## src/rtl/seq_det_scheduler.sv

```systemverilog
// Round-robin shared serial pattern detector: two word requesters take turns feeding one
// overlapping-match detector; each job returns its hit count over a valid/ready channel.
module seq_det_scheduler #(
   parameter int unsigned      WORD_W  = 8,
   parameter int unsigned      PAT_W   = 5,
   parameter int unsigned      CNT_W   = 4,
   parameter logic [PAT_W-1:0] RST_PAT = 5'b11011
) (
   input  logic              clk,
   input  logic              rst,
   input  logic              cfg_we,
   input  logic [PAT_W-1:0]  cfg_pattern,
   input  logic              req0_valid,
   input  logic [WORD_W-1:0] req0_word,
   output logic              req0_ready,
   input  logic              req1_valid,
   input  logic [WORD_W-1:0] req1_word,
   output logic              req1_ready,
   output logic              busy,
   output logic              det_bit,
   output logic              det_hit,
   output logic              rsp_valid,
   output logic              rsp_id,
   output logic [CNT_W-1:0]  rsp_count,
   input  logic              rsp_ready
);

   localparam int unsigned IDX_W  = $clog2(WORD_W);
   localparam int unsigned FILL_W = $clog2(PAT_W + 1);
   localparam logic [IDX_W-1:0]  LAST_IDX  = IDX_W'(WORD_W - 1);
   localparam logic [FILL_W-1:0] FILL_FULL = FILL_W'(PAT_W);

   typedef enum logic [1:0] {StIdle, StShift, StReport} state_e;

   state_e              state_q;
   logic [PAT_W-1:0]    pattern_q;
   logic [PAT_W-1:0]    history_q;
   logic [FILL_W-1:0]   fill_q;
   logic [IDX_W-1:0]    idx_q;
   logic [CNT_W-1:0]    count_q;
   logic                last_grant_q;
   logic [WORD_W-1:0]   word_q;

   logic                grant0, grant1;
   logic [PAT_W-1:0]    history_d;
   logic [FILL_W-1:0]   fill_d;
   logic [CNT_W-1:0]    count_d;
   logic                hit;

   // With both requesters valid, the one not served last time wins.
   always_comb begin
      grant0 = req0_valid & (~req1_valid | last_grant_q);
      grant1 = req1_valid & (~req0_valid | ~last_grant_q);
   end

   assign req0_ready = (state_q == StIdle) & grant0;
   assign req1_ready = (state_q == StIdle) & grant1;
   assign busy       = (state_q != StIdle);
   // word_q shifts left each SHIFT cycle, so its MSB is always the current serial bit.
   assign det_bit    = (state_q == StShift) & word_q[WORD_W-1];

   always_comb begin
      history_d = {history_q[PAT_W-2:0], det_bit};
      fill_d    = (fill_q == FILL_FULL) ? fill_q : fill_q + 1'b1;
      hit       = (history_d == pattern_q) && (fill_d == FILL_FULL);
      count_d   = (hit && (count_q != '1)) ? count_q + 1'b1 : count_q;
   end

   always_ff @(posedge clk or negedge rst) begin
      if (!rst) begin
         state_q      <= StIdle;
         pattern_q    <= RST_PAT;
         history_q    <= '0;
         fill_q       <= '0;
         idx_q        <= '0;
         count_q      <= '0;
         last_grant_q <= 1'b1;
         word_q       <= '0;
         det_hit      <= 1'b0;
         rsp_valid    <= 1'b0;
         rsp_id       <= 1'b0;
         rsp_count    <= '0;
      end else begin
         case (state_q)
            StIdle: begin
               if (cfg_we) pattern_q <= cfg_pattern;
               if (req0_ready || req1_ready) begin
                  word_q       <= req1_ready ? req1_word : req0_word;
                  rsp_id       <= req1_ready;
                  last_grant_q <= req1_ready;
                  history_q    <= '0;
                  fill_q       <= '0;
                  count_q      <= '0;
                  idx_q        <= '0;
                  state_q      <= StShift;
               end
            end
            StShift: begin
               history_q <= history_d;
               fill_q    <= fill_d;
               count_q   <= count_d;
               det_hit   <= hit;
               word_q    <= {word_q[WORD_W-2:0], 1'b0};
               idx_q     <= idx_q + 1'b1;
               if (idx_q == LAST_IDX) begin
                  rsp_valid <= 1'b1;
                  rsp_count <= count_d;
                  state_q   <= StReport;
               end
            end
            StReport: begin
               det_hit <= 1'b0;
               if (rsp_ready) begin
                  rsp_valid <= 1'b0;
                  state_q   <= StIdle;
               end
            end
            default: state_q <= StIdle;
         endcase
      end
   end

endmodule

```

## config.mk

```make
export PLATFORM = asap7
export DESIGN_NAME = seq_det_scheduler
export DESIGN_NICKNAME = d
export VERILOG_FILES = /design/src/rtl/seq_det_scheduler.sv
export SDC_FILE = /design/constraint.sdc
export NUM_CORES = 1
export LEC_CHECK = 0
export BUFFER_PORTS_ARGS = -buffer_cell BUFx2_ASAP7_75t_R
export CAP_MARGIN = 20
export CORE_UTILIZATION = 52
export CORNER = WC
export CTS_CLUSTER_SIZE = 24
export DETAILED_ROUTE_END_ITERATION = 8
export GPL_TIMING_DRIVEN = 1
export PLACE_DENSITY = 0.76
export REMOVE_ABC_BUFFERS = 1
export SLEW_MARGIN = 20
export SYNTH_ARGS = -nofsm -noshare
export SYNTH_HDL_FRONTEND = slang
export SYNTH_SLANG_ARGS = --single-unit
```

## constraint.sdc

```tcl
# times in ps, capacitances in fF
create_clock -name clk -period 448 [get_ports clk]
set_input_delay 89.6 -clock clk [delete_from_list [all_inputs] [get_ports clk]]
set_output_delay 89.6 -clock clk [all_outputs]
set_load 3 [all_outputs]
```

==> results of run 1 <==
through the flow:
stage | util [%] | power (mW) | instance area (um2) | hold WS (ps) | TNS (ps)
2_1_floorplan | - | 0.305 | 30.5 | 46.8 | -84.6
3_3_place_gp | 65.3 | 0.349 | 35.7 | 82.6 | 0
3_5_place_dp | 65.9 | 0.352 | 36.1 | 84.2 | 0
4_1_cts | 67.9 | 0.404 | 37.1 | 3.28 | 0
5_1_grt | 68.6 | 0.422 | 37.5 | 21.7 | -0.0944
6_report | 68.6 | 0.406 | 37.5 | 27.0 | 0
per-layer routing:
metal	wire [um]	vias to the layer above	GRT usage, %
M1	-	815	-
M2	202	1138	18.2
M3	258	131	14.3
M4	67	19	3.90
M5	12	0	2.02
M6	0	0	0
M7	0	-	0
path summary, 6_finish.rpt:
path | to
max | req0_ready
min | pattern_q[2]
max reg2reg | rsp_count[2]
min reg2reg | rsp_id
max in group asynchronous | pattern_q[4]
min in group clk | pattern_q[4]
area by class of cell:
class	instances	share of cell area, %
tie	37	4.31
tap	54	4.20
sequential	37	37.4
multi-input combinational	120	36.4
timing repair buffer	56	11.8
inverter	29	3.65
clock buffer	8	2.25
cell usage in the layout, fill, tap and decap left out, types with 4 or more instances in the layout:
master,Yosys,final
OAI21x1,4,4
AO222x2,6,6
NAND2x1,10,9
DFFASRHQNx1,37,37
NOR2x1,5,5
AND2x2,13,12
AO21x1,20,20
TIEHIx1,1,37
OR3x1,7,7
AND3x1,5,4
INVx1,27,27
BUFx2,5,55
BUFx3,1,4
AOI21x1,5,5
XOR2x2,5,5
OAI22x1,5,5
OA21x2,9,9
sequential cells by signal, indices dropped and copies added (netlist names):
name,flops
rsp_count,4
last_grant_q,1
det_hit,1
fill_q,3
rsp_valid,1
state_q,2
rsp_id,1
pattern_q,5
history_q,4
word_q,8
count_q,4
idx_q,3
timing repair:
item | in CTS | in global routing
hold buffers | 0 | 1
hold endpoints to repair | 0 | 2
gates resized for setup | 5 | 4
setup endpoints to repair | 3 | 2
setup buffers | 3 | 2
pin swaps | 0 | 1
kinds of logic (layout without fill, tap and decap cells):
family,Yosys count,in the layout,synth area share [%]
xor gates and xnor gates,6,6,3.30
and+or+nand+nor,50,50,15.4
buffers and inverters,36,93,6.66
other,1,37,0.148
AOI/OAI and AO/OA,64,64,27.0
DFF,37,37,47.4
where the power goes:
group | internal, mW | switching (mW) | total [mW]
logic | 0.109 | 0.107 | 0.216
clock network | 0.0252 | 0.0248 | 0.0500
registers | 0.117 | 0.0225 | 0.140
==> out/results.tsv, run 1 <==
stage	metric	value	unit
run_status	status	finished clean	
worst_setup_path	reg-to-reg slack, setup	25	ps
logic_synthesis	Cell Area, Synth	29.6	um2
floorplan	chip height	9.54	um
grt	vias in the first global route	1968	
job	max-capacitance violation count	0	
detailed_routing	TritonRoute pass-1 iters	4	
floorplan	Die ar.	91.0	um2
clock_network	CTS tree	built	
placed_design	Buffers on Ports	37	
layout	Diodes inserted	0	
worst_hold_path	Hold WC Path Type	primary input to async pin	
timing	Tcrit/Tclk final	96.3	%
worst_setup_path	RR Startpoint	history_q[1]	
detailed_routing	drt via density	6.17	
placed_design	RD Place Congestion	0.528	
logic_synthesis	average cell area after synthesis	0.152	um2
clock_network	Root Driver	BUFx2	
layout	area of the multi-input gates	13.7	um2
layout	Syn-to-layout area delta	26.9	%
detailed_routing	DRC	0	
layout	non-filler cells, final	341	
clock_network	clk slew on worst S/H paths	55	ps
worst_setup_path	crit path max fanout	6	
worst_setup_path	CP cell instances	BUFx6f -> AND2x4 -> NAND2x2 -> AOI21x1 -> BUFx3	
clock_network	worst-skew pair later-pin latency	79	ps
timing	post-layout min period	432	ps
placed_design	Detailed Place HPWL	430	um
floorplan	Cell Rows	27	
timing	max_slew headroom	62.8	%
logic_synthesis	Synth area leaders	DFFASRHQNx1 47%, AO21x1 5.9%, INVx1 4.0%	
grt	pin count of the biggest net entering global routing	17	
timing	Max Clk Rate	2320	MHz
worst_setup_path	worst path bufs/invs	2	
worst_setup_path	Worst EP arrival	342	ps
floorplan	Initial Utilization	54.0	%
pwr	Worst IR Drop VDD	2760	uV
layout	fraction of layout cells with a size suffix above 1	39.4	%
worst_setup_path	Worst setup EP type	output pin	
pwr	Cell Pwr Density	10800	mW/mm2
worst_setup_path	Critical Path Stages	5	
clock_network	Max Root-Sink Buffers	2	
floorplan	die width	9.54	um
logic_synthesis	Post-Syn Instances	194	
worst_setup_path	crit-path max cell delay	110	ps
detailed_routing	total vias in the final route	2103	
floorplan	CORE AREA	54.7	um2
layout	# fillers	299	
worst_setup_path	Crit-path slowest cell	DFFASRHQNx1	
logic_synthesis	list of most frequent post-synthesis cells	37 x DFFASRHQNx1, 27 x INVx1, 20 x AO21x1	
timing	Worst Skew	8.62	ps
timing	fin. max-slew vios	0	
clock_network	TritonCTS Sinks	37	
timing	Slew @ Worst Pin	119	ps
logic_synthesis	Syn. warnings	1	
logic_synthesis	largest area contributor in the netlist	DFFASRHQNx1	
placed_design	Place WS	34.7	ps
grt	GRT overflow	0	
logic_synthesis	Yosys cell types	34	
layout	final net count	313	
grt	Tot GR Track Use	7.79	%
clock_network	Num CTS Buffers	5	
worst_setup_path	WS Path Type	flop to output pin	
worst_setup_path	required time worst endpoint	358	ps
detailed_routing	final wirelength	541	um
timing	final hold violations	0	
placed_design	Inst Count DP	328	
worst_setup_path	kind of start point of the critical path	flop	
pwr	Pleak	358	nW
logic_synthesis	post-synthesis sequential element count	37	
layout	Register Area	14.0	um2
clock_network	# H-tree levels	2	
logic_synthesis	ys flop type	DFFASRHQNx1	
worst_setup_path	cell depth of the worst flop-to-flop path	6	
logic_synthesis	count leader, synth	DFFASRHQNx1	
timing	Final setup violation count	0	
grt	first-pass GRT wire length	892	um
timing	fin worst setup slack	16.4	ps
worst_setup_path	CP startpoint	state_q[1]	
logic_synthesis	ys async rst share	100	%
logic_synthesis	Synth top area share	47.4	%
detailed_routing	post-route ant nets	0	
detailed_routing	DR WL/cell	1.59	um
logic_synthesis	post-synthesis sequential area ratio	47.4	%
worst_setup_path	CP top delay family	flip-flops	
detailed_routing	Initial DRC Count	43	
floorplan	IO Pins	38	
Note: power is estimated with default switching activity, not from simulation.
==> run 2: changes to the inputs <==
--- a/config.mk
+++ b/config.mk
@@ -5,6 +5,7 @@
 export SDC_FILE = /design/constraint.sdc
 export NUM_CORES = 1
 export LEC_CHECK = 0
+export ABC_AREA = 1
 export BUFFER_PORTS_ARGS = -buffer_cell BUFx2_ASAP7_75t_R
 export CAP_MARGIN = 20
 export CORE_UTILIZATION = 52
@@ -12,7 +13,7 @@
 export CTS_CLUSTER_SIZE = 24
 export DETAILED_ROUTE_END_ITERATION = 8
 export GPL_TIMING_DRIVEN = 1
-export PLACE_DENSITY = 0.76
+export PLACE_DENSITY = 0.75
 export REMOVE_ABC_BUFFERS = 1
 export SLEW_MARGIN = 20
 export SYNTH_ARGS = -nofsm -noshare
==> run 2 against run 1 <==
Against the previous run:
- sequential power up 8%
- routed wire length up 2.4%
- power up 17%
- global-route usage down 0.44 points
- register-to-register slack better by 3 ps
- non-clock buffer count up 3
- via count up 4.5%
- clock power up 4.4%
==> out/results.tsv, run 2 <==
stage	metric	value	unit	change
run_status	status	finished clean		
placed_design	Inst Count DP	367		+12%
layout	Syn-to-layout area delta	25.2	%	
grt	Tot GR Track Use	7.35	%	-0.44 points
worst_setup_path	worst path bufs/invs	3		+1
worst_setup_path	reg-to-reg slack, setup	28	ps	+3 ps
logic_synthesis	Cell Area, Synth	32.4	um2	+9.6%
timing	Tcrit/Tclk final	97.6	%	+1.3 points
logic_synthesis	list of most frequent post-synthesis cells	47 x NAND2x1, 37 x DFFASRHQNx1, 33 x INVx1		
clock_network	Num CTS Buffers	5		unchanged
layout	fraction of layout cells with a size suffix above 1	30.5	%	-8.9 points
logic_synthesis	Synth top area share	43.3	%	-4.1 points
detailed_routing	total vias in the final route	2198		+4.5%
worst_setup_path	WS Path Type	flop to output pin		
logic_synthesis	Syn. warnings	1		unchanged
grt	GRT overflow	0		unchanged
timing	fin. max-slew vios	0		unchanged
logic_synthesis	average cell area after synthesis	0.141	um2	-7.6%
worst_setup_path	required time worst endpoint	358	ps	about the same
logic_synthesis	Yosys cell types	28		-18%
clock_network	worst-skew pair later-pin latency	78	ps	about the same
detailed_routing	TritonRoute pass-1 iters	3		-1
timing	Max Clk Rate	2290	MHz	-1.3%
placed_design	Detailed Place HPWL	430	um	about the same
timing	Worst Skew	8.59	ps	-0.0364 ps
worst_setup_path	Worst setup EP type	output pin		
logic_synthesis	post-synthesis sequential area ratio	43.3	%	-4.1 points
worst_setup_path	crit path max fanout	7		+1
detailed_routing	DR WL/cell	1.44	um	-9.1%
detailed_routing	drt via density	5.72		-7.2%
worst_setup_path	CP cell instances	BUFx3 -> OA21x2 -> NAND2x2 -> INVx8 -> BUFx6f		
layout	Largest Register	word_q		
worst_setup_path	cell depth of the worst flop-to-flop path	9		+3
logic_synthesis	post-synthesis sequential element count	37		unchanged
worst_setup_path	Worst EP arrival	348	ps	+6 ps
clock_network	TritonCTS Sinks	37		unchanged
worst_hold_path	Hold WC Path Type	primary input to flop		
layout	Util after Layout	68.5	%	about the same
worst_setup_path	Crit-path slowest cell	DFFASRHQNx1		
worst_hold_path	Hold Path Cell Cnt	2		
logic_synthesis	count leader, synth	NAND2x1		
grt	vias in the first global route	2218		+13%
clock_network	Root Driver	BUFx2		
floorplan	Die ar.	97.9	um2	+7.5%
worst_setup_path	reg2reg end	rsp_count[2]		
layout	# fillers	338		+13%
pwr	Worst IR Drop VDD	2890	uV	+4.6%
worst_setup_path	RR Startpoint	state_q[1]		
placed_design	Buffers on Ports	37		unchanged
logic_synthesis	Synth area leaders	DFFASRHQNx1 43%, NAND2x1 13%, AO21x1 5.9%		
clock_network	clk slew on worst S/H paths	52	ps	-3 ps
logic_synthesis	ys flop type	DFFASRHQNx1		
layout	Top Registers	word_q: 8 flops, pattern_q: 5 flops		
layout	commonest non-fill, non-tap cell in the layout	BUFx2		
logic_synthesis	Post-Syn Instances	230		+19%
logic_synthesis	ys async rst share	100	%	unchanged
grt	first-pass GRT wire length	938	um	+5.2%
grt	pin count of the biggest net entering global routing	33		+16
worst_setup_path	kind of start point of the critical path	flop		
floorplan	CORE AREA	59.2	um2	+8.2%
clock_network	CTS tree	built		
timing	final hold violations	0		unchanged
floorplan	IO Pins	38		unchanged
clock_network	# H-tree levels	2		unchanged
detailed_routing	Initial DRC Count	27		-37%
worst_hold_path	hold worst-path end	pattern_q[1]		
detailed_routing	post-route ant nets	0		unchanged
floorplan	chip height	9.89	um	+3.7%
detailed_routing	DRC	0		unchanged
timing	post-layout min period	437	ps	+5.61 ps
layout	final net count	354		+13%
floorplan	die width	9.89	um	+3.7%
timing	Final setup violation count	0		unchanged
clock_network	Max Root-Sink Buffers	2		unchanged
pwr	Pleak	387	nW	+8.1%
worst_setup_path	CP top delay family	flip-flops		
timing	unrepaired setup endpoints after global routing	no		
placed_design	RD Place Congestion	0.558		+5.6%
timing	Slew @ Worst Pin	228	ps	+108 ps
floorplan	Cell Rows	28		+3.7%
layout	Diodes inserted	0		unchanged
timing	max_slew headroom	28.9	%	-34 points
worst_setup_path	crit-path max cell delay	105	ps	-5 ps
pwr	Cell Pwr Density	11700	mW/mm2	+8.3%
layout	non-filler cells, final	384		+13%
detailed_routing	final wirelength	554	um	+2.4%
layout	most frequent cells in the layout	55 x BUFx2, 47 x NAND2x1, 37 x DFFASRHQNx1, 37 x TIEHIx1, 32 x INVx1		
layout	max reg flops	8		unchanged
job	max-capacitance violation count	0		unchanged
worst_hold_path	hold path start	cfg_pattern[1]		
floorplan	Initial Utilization	54.7	%	+0.69 points
logic_synthesis	largest area contributor in the netlist	DFFASRHQNx1		
-- run 2: cell count changes after synthesis, moves of 3 or more --
cell     before  now
XNOR2x2       0    5
AND4x1        3    0
AO222x2       6    0
NOR3x1        0    4
AND2x2       13    2
OAI21x1       4   14
BUFx2         5    2
NOR2x1        5   14
INVx1        27   33
NAND2x1      10   47
AO31x2        3    0
OR3x1         7    4
-- run 2: layout make-up --
class	count	area, um2	area share (%)
Timing Repair Buffer	59	4.55	11.2
Clock buffer	8	0.919	2.26
Multi-Input combinational cell	152	16.1	39.6
Sequential cell	37	14.0	34.6
Inverter	35	1.75	4.31
Tie cell	37	1.62	3.99
Tap cell	56	1.63	4.02
-- run 2: cells by family (layout without fill, tap and decap cells) --
family          after synthesis  count (layout)  synth area share (%)
compound gates               59              59                  19.5
xor+xnor                     11              11                  5.45
buf+inv                      40             102                  7.34
flops                        37              37                  43.3
other cells                   1              37                 0.135
simple gates                 82              82                  24.3
-- run 2: worst max path at each step --
stage                 startpoint         end  cells after the start
floorplan             state_q[1]  count_q[1]                      8
global placement      req0_valid  count_q[2]                     10
detailed placement    state_q[1]  count_q[0]                      8
CTS                 last_grant_q  req1_ready                      5
global route        last_grant_q  req1_ready                      5
finish              last_grant_q  req1_ready                      5
-- run 2: what timing repair did --
item                                   4_1_cts  5_1_grt
hold buffers                                 0        0
endpoints found under the hold margin        0        0
setup endpoints to repair                    2       16
pin swaps                                    0        3
setup buffers                                3        7
resized for setup                            6        9
-- run 2: per-layer routing --
metal	GRT usage, %	share of wire [%]	routed length, um
M5	2.45	3.4	19
M3	15.6	51	282
M4	3.39	9.2	51
M2	14.4	36	200
M7	0	0	0
M6	0	0	0
-- run 2: power breakdown --
part	leakage (nW)	internal (mW)	total [mW]	switching, mW
sequential	82.5	0.122	0.151	0.0284
combinational	289	0.127	0.272	0.146
clock	15.6	0.0279	0.0522	0.0243
total	387	0.277	0.476	0.198
-- run 2: through the flow --
stage / cell area [um2] / TNS, ps / worst slack [ps] / total power [mW] / hold WS [ps]
2_1_floorplan: 33.3 / -1348 / -89.0 / 0.363 / 46.8
3_3_place_gp: 38.6 / 0 / 17.9 / 0.409 / 85.3
3_5_place_dp: 38.6 / 0 / 11.5 / 0.411 / 85.5
4_1_cts: 39.8 / -2.03 / -2.03 / 0.468 / 33.1
5_1_grt: 40.6 / 0 / 0.0453 / 0.494 / 29.3
6_report: 40.6 / 0 / 10.8 / 0.476 / 37.4
==> run 3: changes to the inputs <==
==> constraint.sdc (replaced) <==
# times in ps, capacitances in fF
create_clock -name clk -period 520 [get_ports clk]
set_input_delay 104 -clock clk [delete_from_list [all_inputs] [get_ports clk]]
set_output_delay 104 -clock clk [all_outputs]
set_load 3 [all_outputs]
==> run 3 against run 2 <==
Against the previous run:
- die area unchanged
- critical path type is now flop to flop
- setup slack better by 35 ps
- core utilization down 3.1 points
- cell area down 4.5%
- register-to-register slack better by 17 ps
- first-iteration DRC count up 44%
- power down 20%
- sequential share of layout area up 1.6 points
==> out/results.tsv, run 3 (synthesis gave the netlist of run 2 again) <==
stage	metric	value	unit	change
clock_network	TritonCTS Sinks	37		unchanged
clock_network	Num CTS Buffers	5		unchanged
detailed_routing	total vias in the final route	2129		-3.1%
layout	final net count	339		-4.2%
timing	Max Clk Rate	2110	MHz	
timing	post-layout min period	475	ps	
detailed_routing	DRC	0		unchanged
placed_design	Detailed Place HPWL	433	um	+0.86%
clock_network	Max Root-Sink Buffers	2		unchanged
worst_setup_path	crit-path max cell delay	124	ps	+19 ps
timing	Hold Worst Slack	52.3	ps	+14.9 ps
layout	fraction of layout cells with a size suffix above 1	25.7	%	-4.8 points
clock_network	# hold bufs at CTS	0		unchanged
placed_design	RD Place Congestion	0.569		+2.0%
clock_network	Root Driver	BUFx2		
grt	GR peak layer	M2		
worst_setup_path	Most common cell on crit path	NAND2x1		
pwr	Pleak	347	nW	-10%
layout	Top Registers	word_q: 8 flops, pattern_q: 5 flops		
floorplan	chip height	9.89	um	unchanged
detailed_routing	DR WL/cell	1.47	um	+2.0%
detailed_routing	post-route ant nets	0		unchanged
timing	TNS Setup	0	ps	unchanged
timing	unrepaired setup endpoints after global routing	no		
clock_network	worst-skew pair later-pin latency	77	ps	-2 ps
clock_network	# H-tree levels	2		unchanged
run_status	status	finished clean		
grt	M4 GRT Util	2.98	%	-0.41 points
worst_setup_path	Crit-path slowest cell	DFFASRHQNx1		
timing	max_slew headroom	34.6	%	+5.7 points
worst_setup_path	crit path max fanout	10		+3
worst_hold_path	Hold WC Path Type	primary input to flop		
placed_design	placed inst area	38.2	um2	-1.1%
worst_setup_path	required time worst endpoint	572	ps	+213 ps
timing	Final setup violation count	0		unchanged
floorplan	IO Pins	38		unchanged
worst_setup_path	kind of start point of the critical path	flop		
clock_network	CTS tree	built		
job	max-capacitance violation count	0		unchanged
floorplan	Die ar.	97.9	um2	unchanged
detailed_routing	Initial DRC Count	39		+44%
layout	Diodes inserted	0		unchanged
timing	Worst Skew	6.11	ps	-2.48 ps
layout	Largest Register	word_q		
floorplan	CORE AREA	59.2	um2	unchanged
grt	M2 GRT Util	15.2	%	+0.77 points
grt	first-pass GRT wire length	920	um	-1.9%
timing	fin. max-slew vios	0		unchanged
clock_network	number of post-CTS setup repair buffers	0		-3
floorplan	Initial Utilization	54.7	%	unchanged
grt	M3 Usage GRT	14.8	%	-0.80 points
clock_network	clk slew on worst S/H paths	49	ps	-3 ps
detailed_routing	TritonRoute pass-1 iters	3		unchanged
timing	Tcrit/Tclk final	91.3	%	
timing	final hold violations	0		unchanged
worst_setup_path	Worst setup EP type	flop		
floorplan	Cell Rows	28		unchanged
pwr	Worst IR Drop VDD	2850	uV	-1.2%
detailed_routing	final wirelength	540	um	-2.5%
layout	Syn-to-layout area delta	19.7	%	
layout	Util after Layout	65.5	%	-3.1 points
pwr	Tot Pwr	0.382	mW	-20%
placed_design	Buffers on Ports	37		unchanged
detailed_routing	drt via density	5.80		+1.3%
grt	pin count of the biggest net entering global routing	30		-9.1%
clock_network	# resized after CTS	0		-6
grt	vias in the first global route	2088		-5.9%
layout	max reg flops	8		unchanged
pwr	Cell Pwr Density	9860	mW/mm2	-16%
worst_setup_path	WS Path Type	flop to flop		
worst_setup_path	CP cell instances	AND2x6 -> NAND2x2 -> INVx8 -> NOR2x2 -> AO21x1 -> BUFx2 -> NAND2x1 -> NAND2x1		
layout	Design Area, Final	38.8	um2	-4.5%
timing	Slew @ Worst Pin	209	ps	-18.3 ps
floorplan	die width	9.89	um	unchanged
grt	GRT overflow	0		unchanged
worst_setup_path	Worst EP arrival	526	ps	+179 ps
grt	Tot GR Track Use	7.27	%	-0.076 points
layout	most frequent cells in the layout	47 x NAND2x1, 47 x BUFx2, 37 x DFFASRHQNx1, 37 x TIEHIx1, 33 x INVx1		
## run 3: changes by cell type in the layout (fill, tap and decap cells not counted), sizes merged
cell,change
BUF,-17
## run 3: final timing paths
kind                                start      endpoint  slack [ps]  cells after the start
setup reg to reg               state_q[1]    count_q[2]          45                      8
max in group asynchronous             rst     fill_q[0]         326                      2
min in group asynchronous             rst        rsp_id          56                      1
hold / removal             cfg_pattern[2]  pattern_q[2]          52                      2
setup / recovery               state_q[1]    count_q[2]          45                      8
hold reg to reg                 word_q[6]     word_q[6]          85                      1
## run 3: cell type report
| class | count | area (um2) |
|---|---|---|
| flip-flops and latches | 37 | 14.0 |
| clock buffers | 6 | 0.569 |
| multi-input cells | 152 | 16.0 |
| inverters | 35 | 1.74 |
| well taps | 56 | 1.63 |
| fillers | 341 | 20.4 |
| tie cells | 37 | 1.62 |
| repair buffers | 44 | 3.24 |
## run 3: power by group
group	total [mW]	internal, mW	switching [mW]
clock	0.0343	0.0140	0.0203
combinational	0.215	0.0968	0.118
sequential	0.133	0.105	0.0270
## run 3: per-stage QoR
step	instances	setup WS, ps
5_1_grt	367	31.4
3_3_place_gp	361	46.2
2_1_floorplan	261	-17.0
3_5_place_dp	361	38.7
6_report	367	45.4
4_1_cts	367	47.1
## run 3: routing by layer
layer	vias to the layer above	wire [um]
M3	88	271
M1	853	-
M2	1168	199
M6	0	0
M7	-	0
M4	20	46
M5	0	21
## run 3: worst max-delay path, delay by kind of cell, from the launching register on
family / cells / cell delay (ps)
AND/OR/NAND/NOR: 5 / 164
flip-flops: 1 / 124
buffers and inverters: 2 / 87
AO/OA/AOI/OAI: 1 / 70
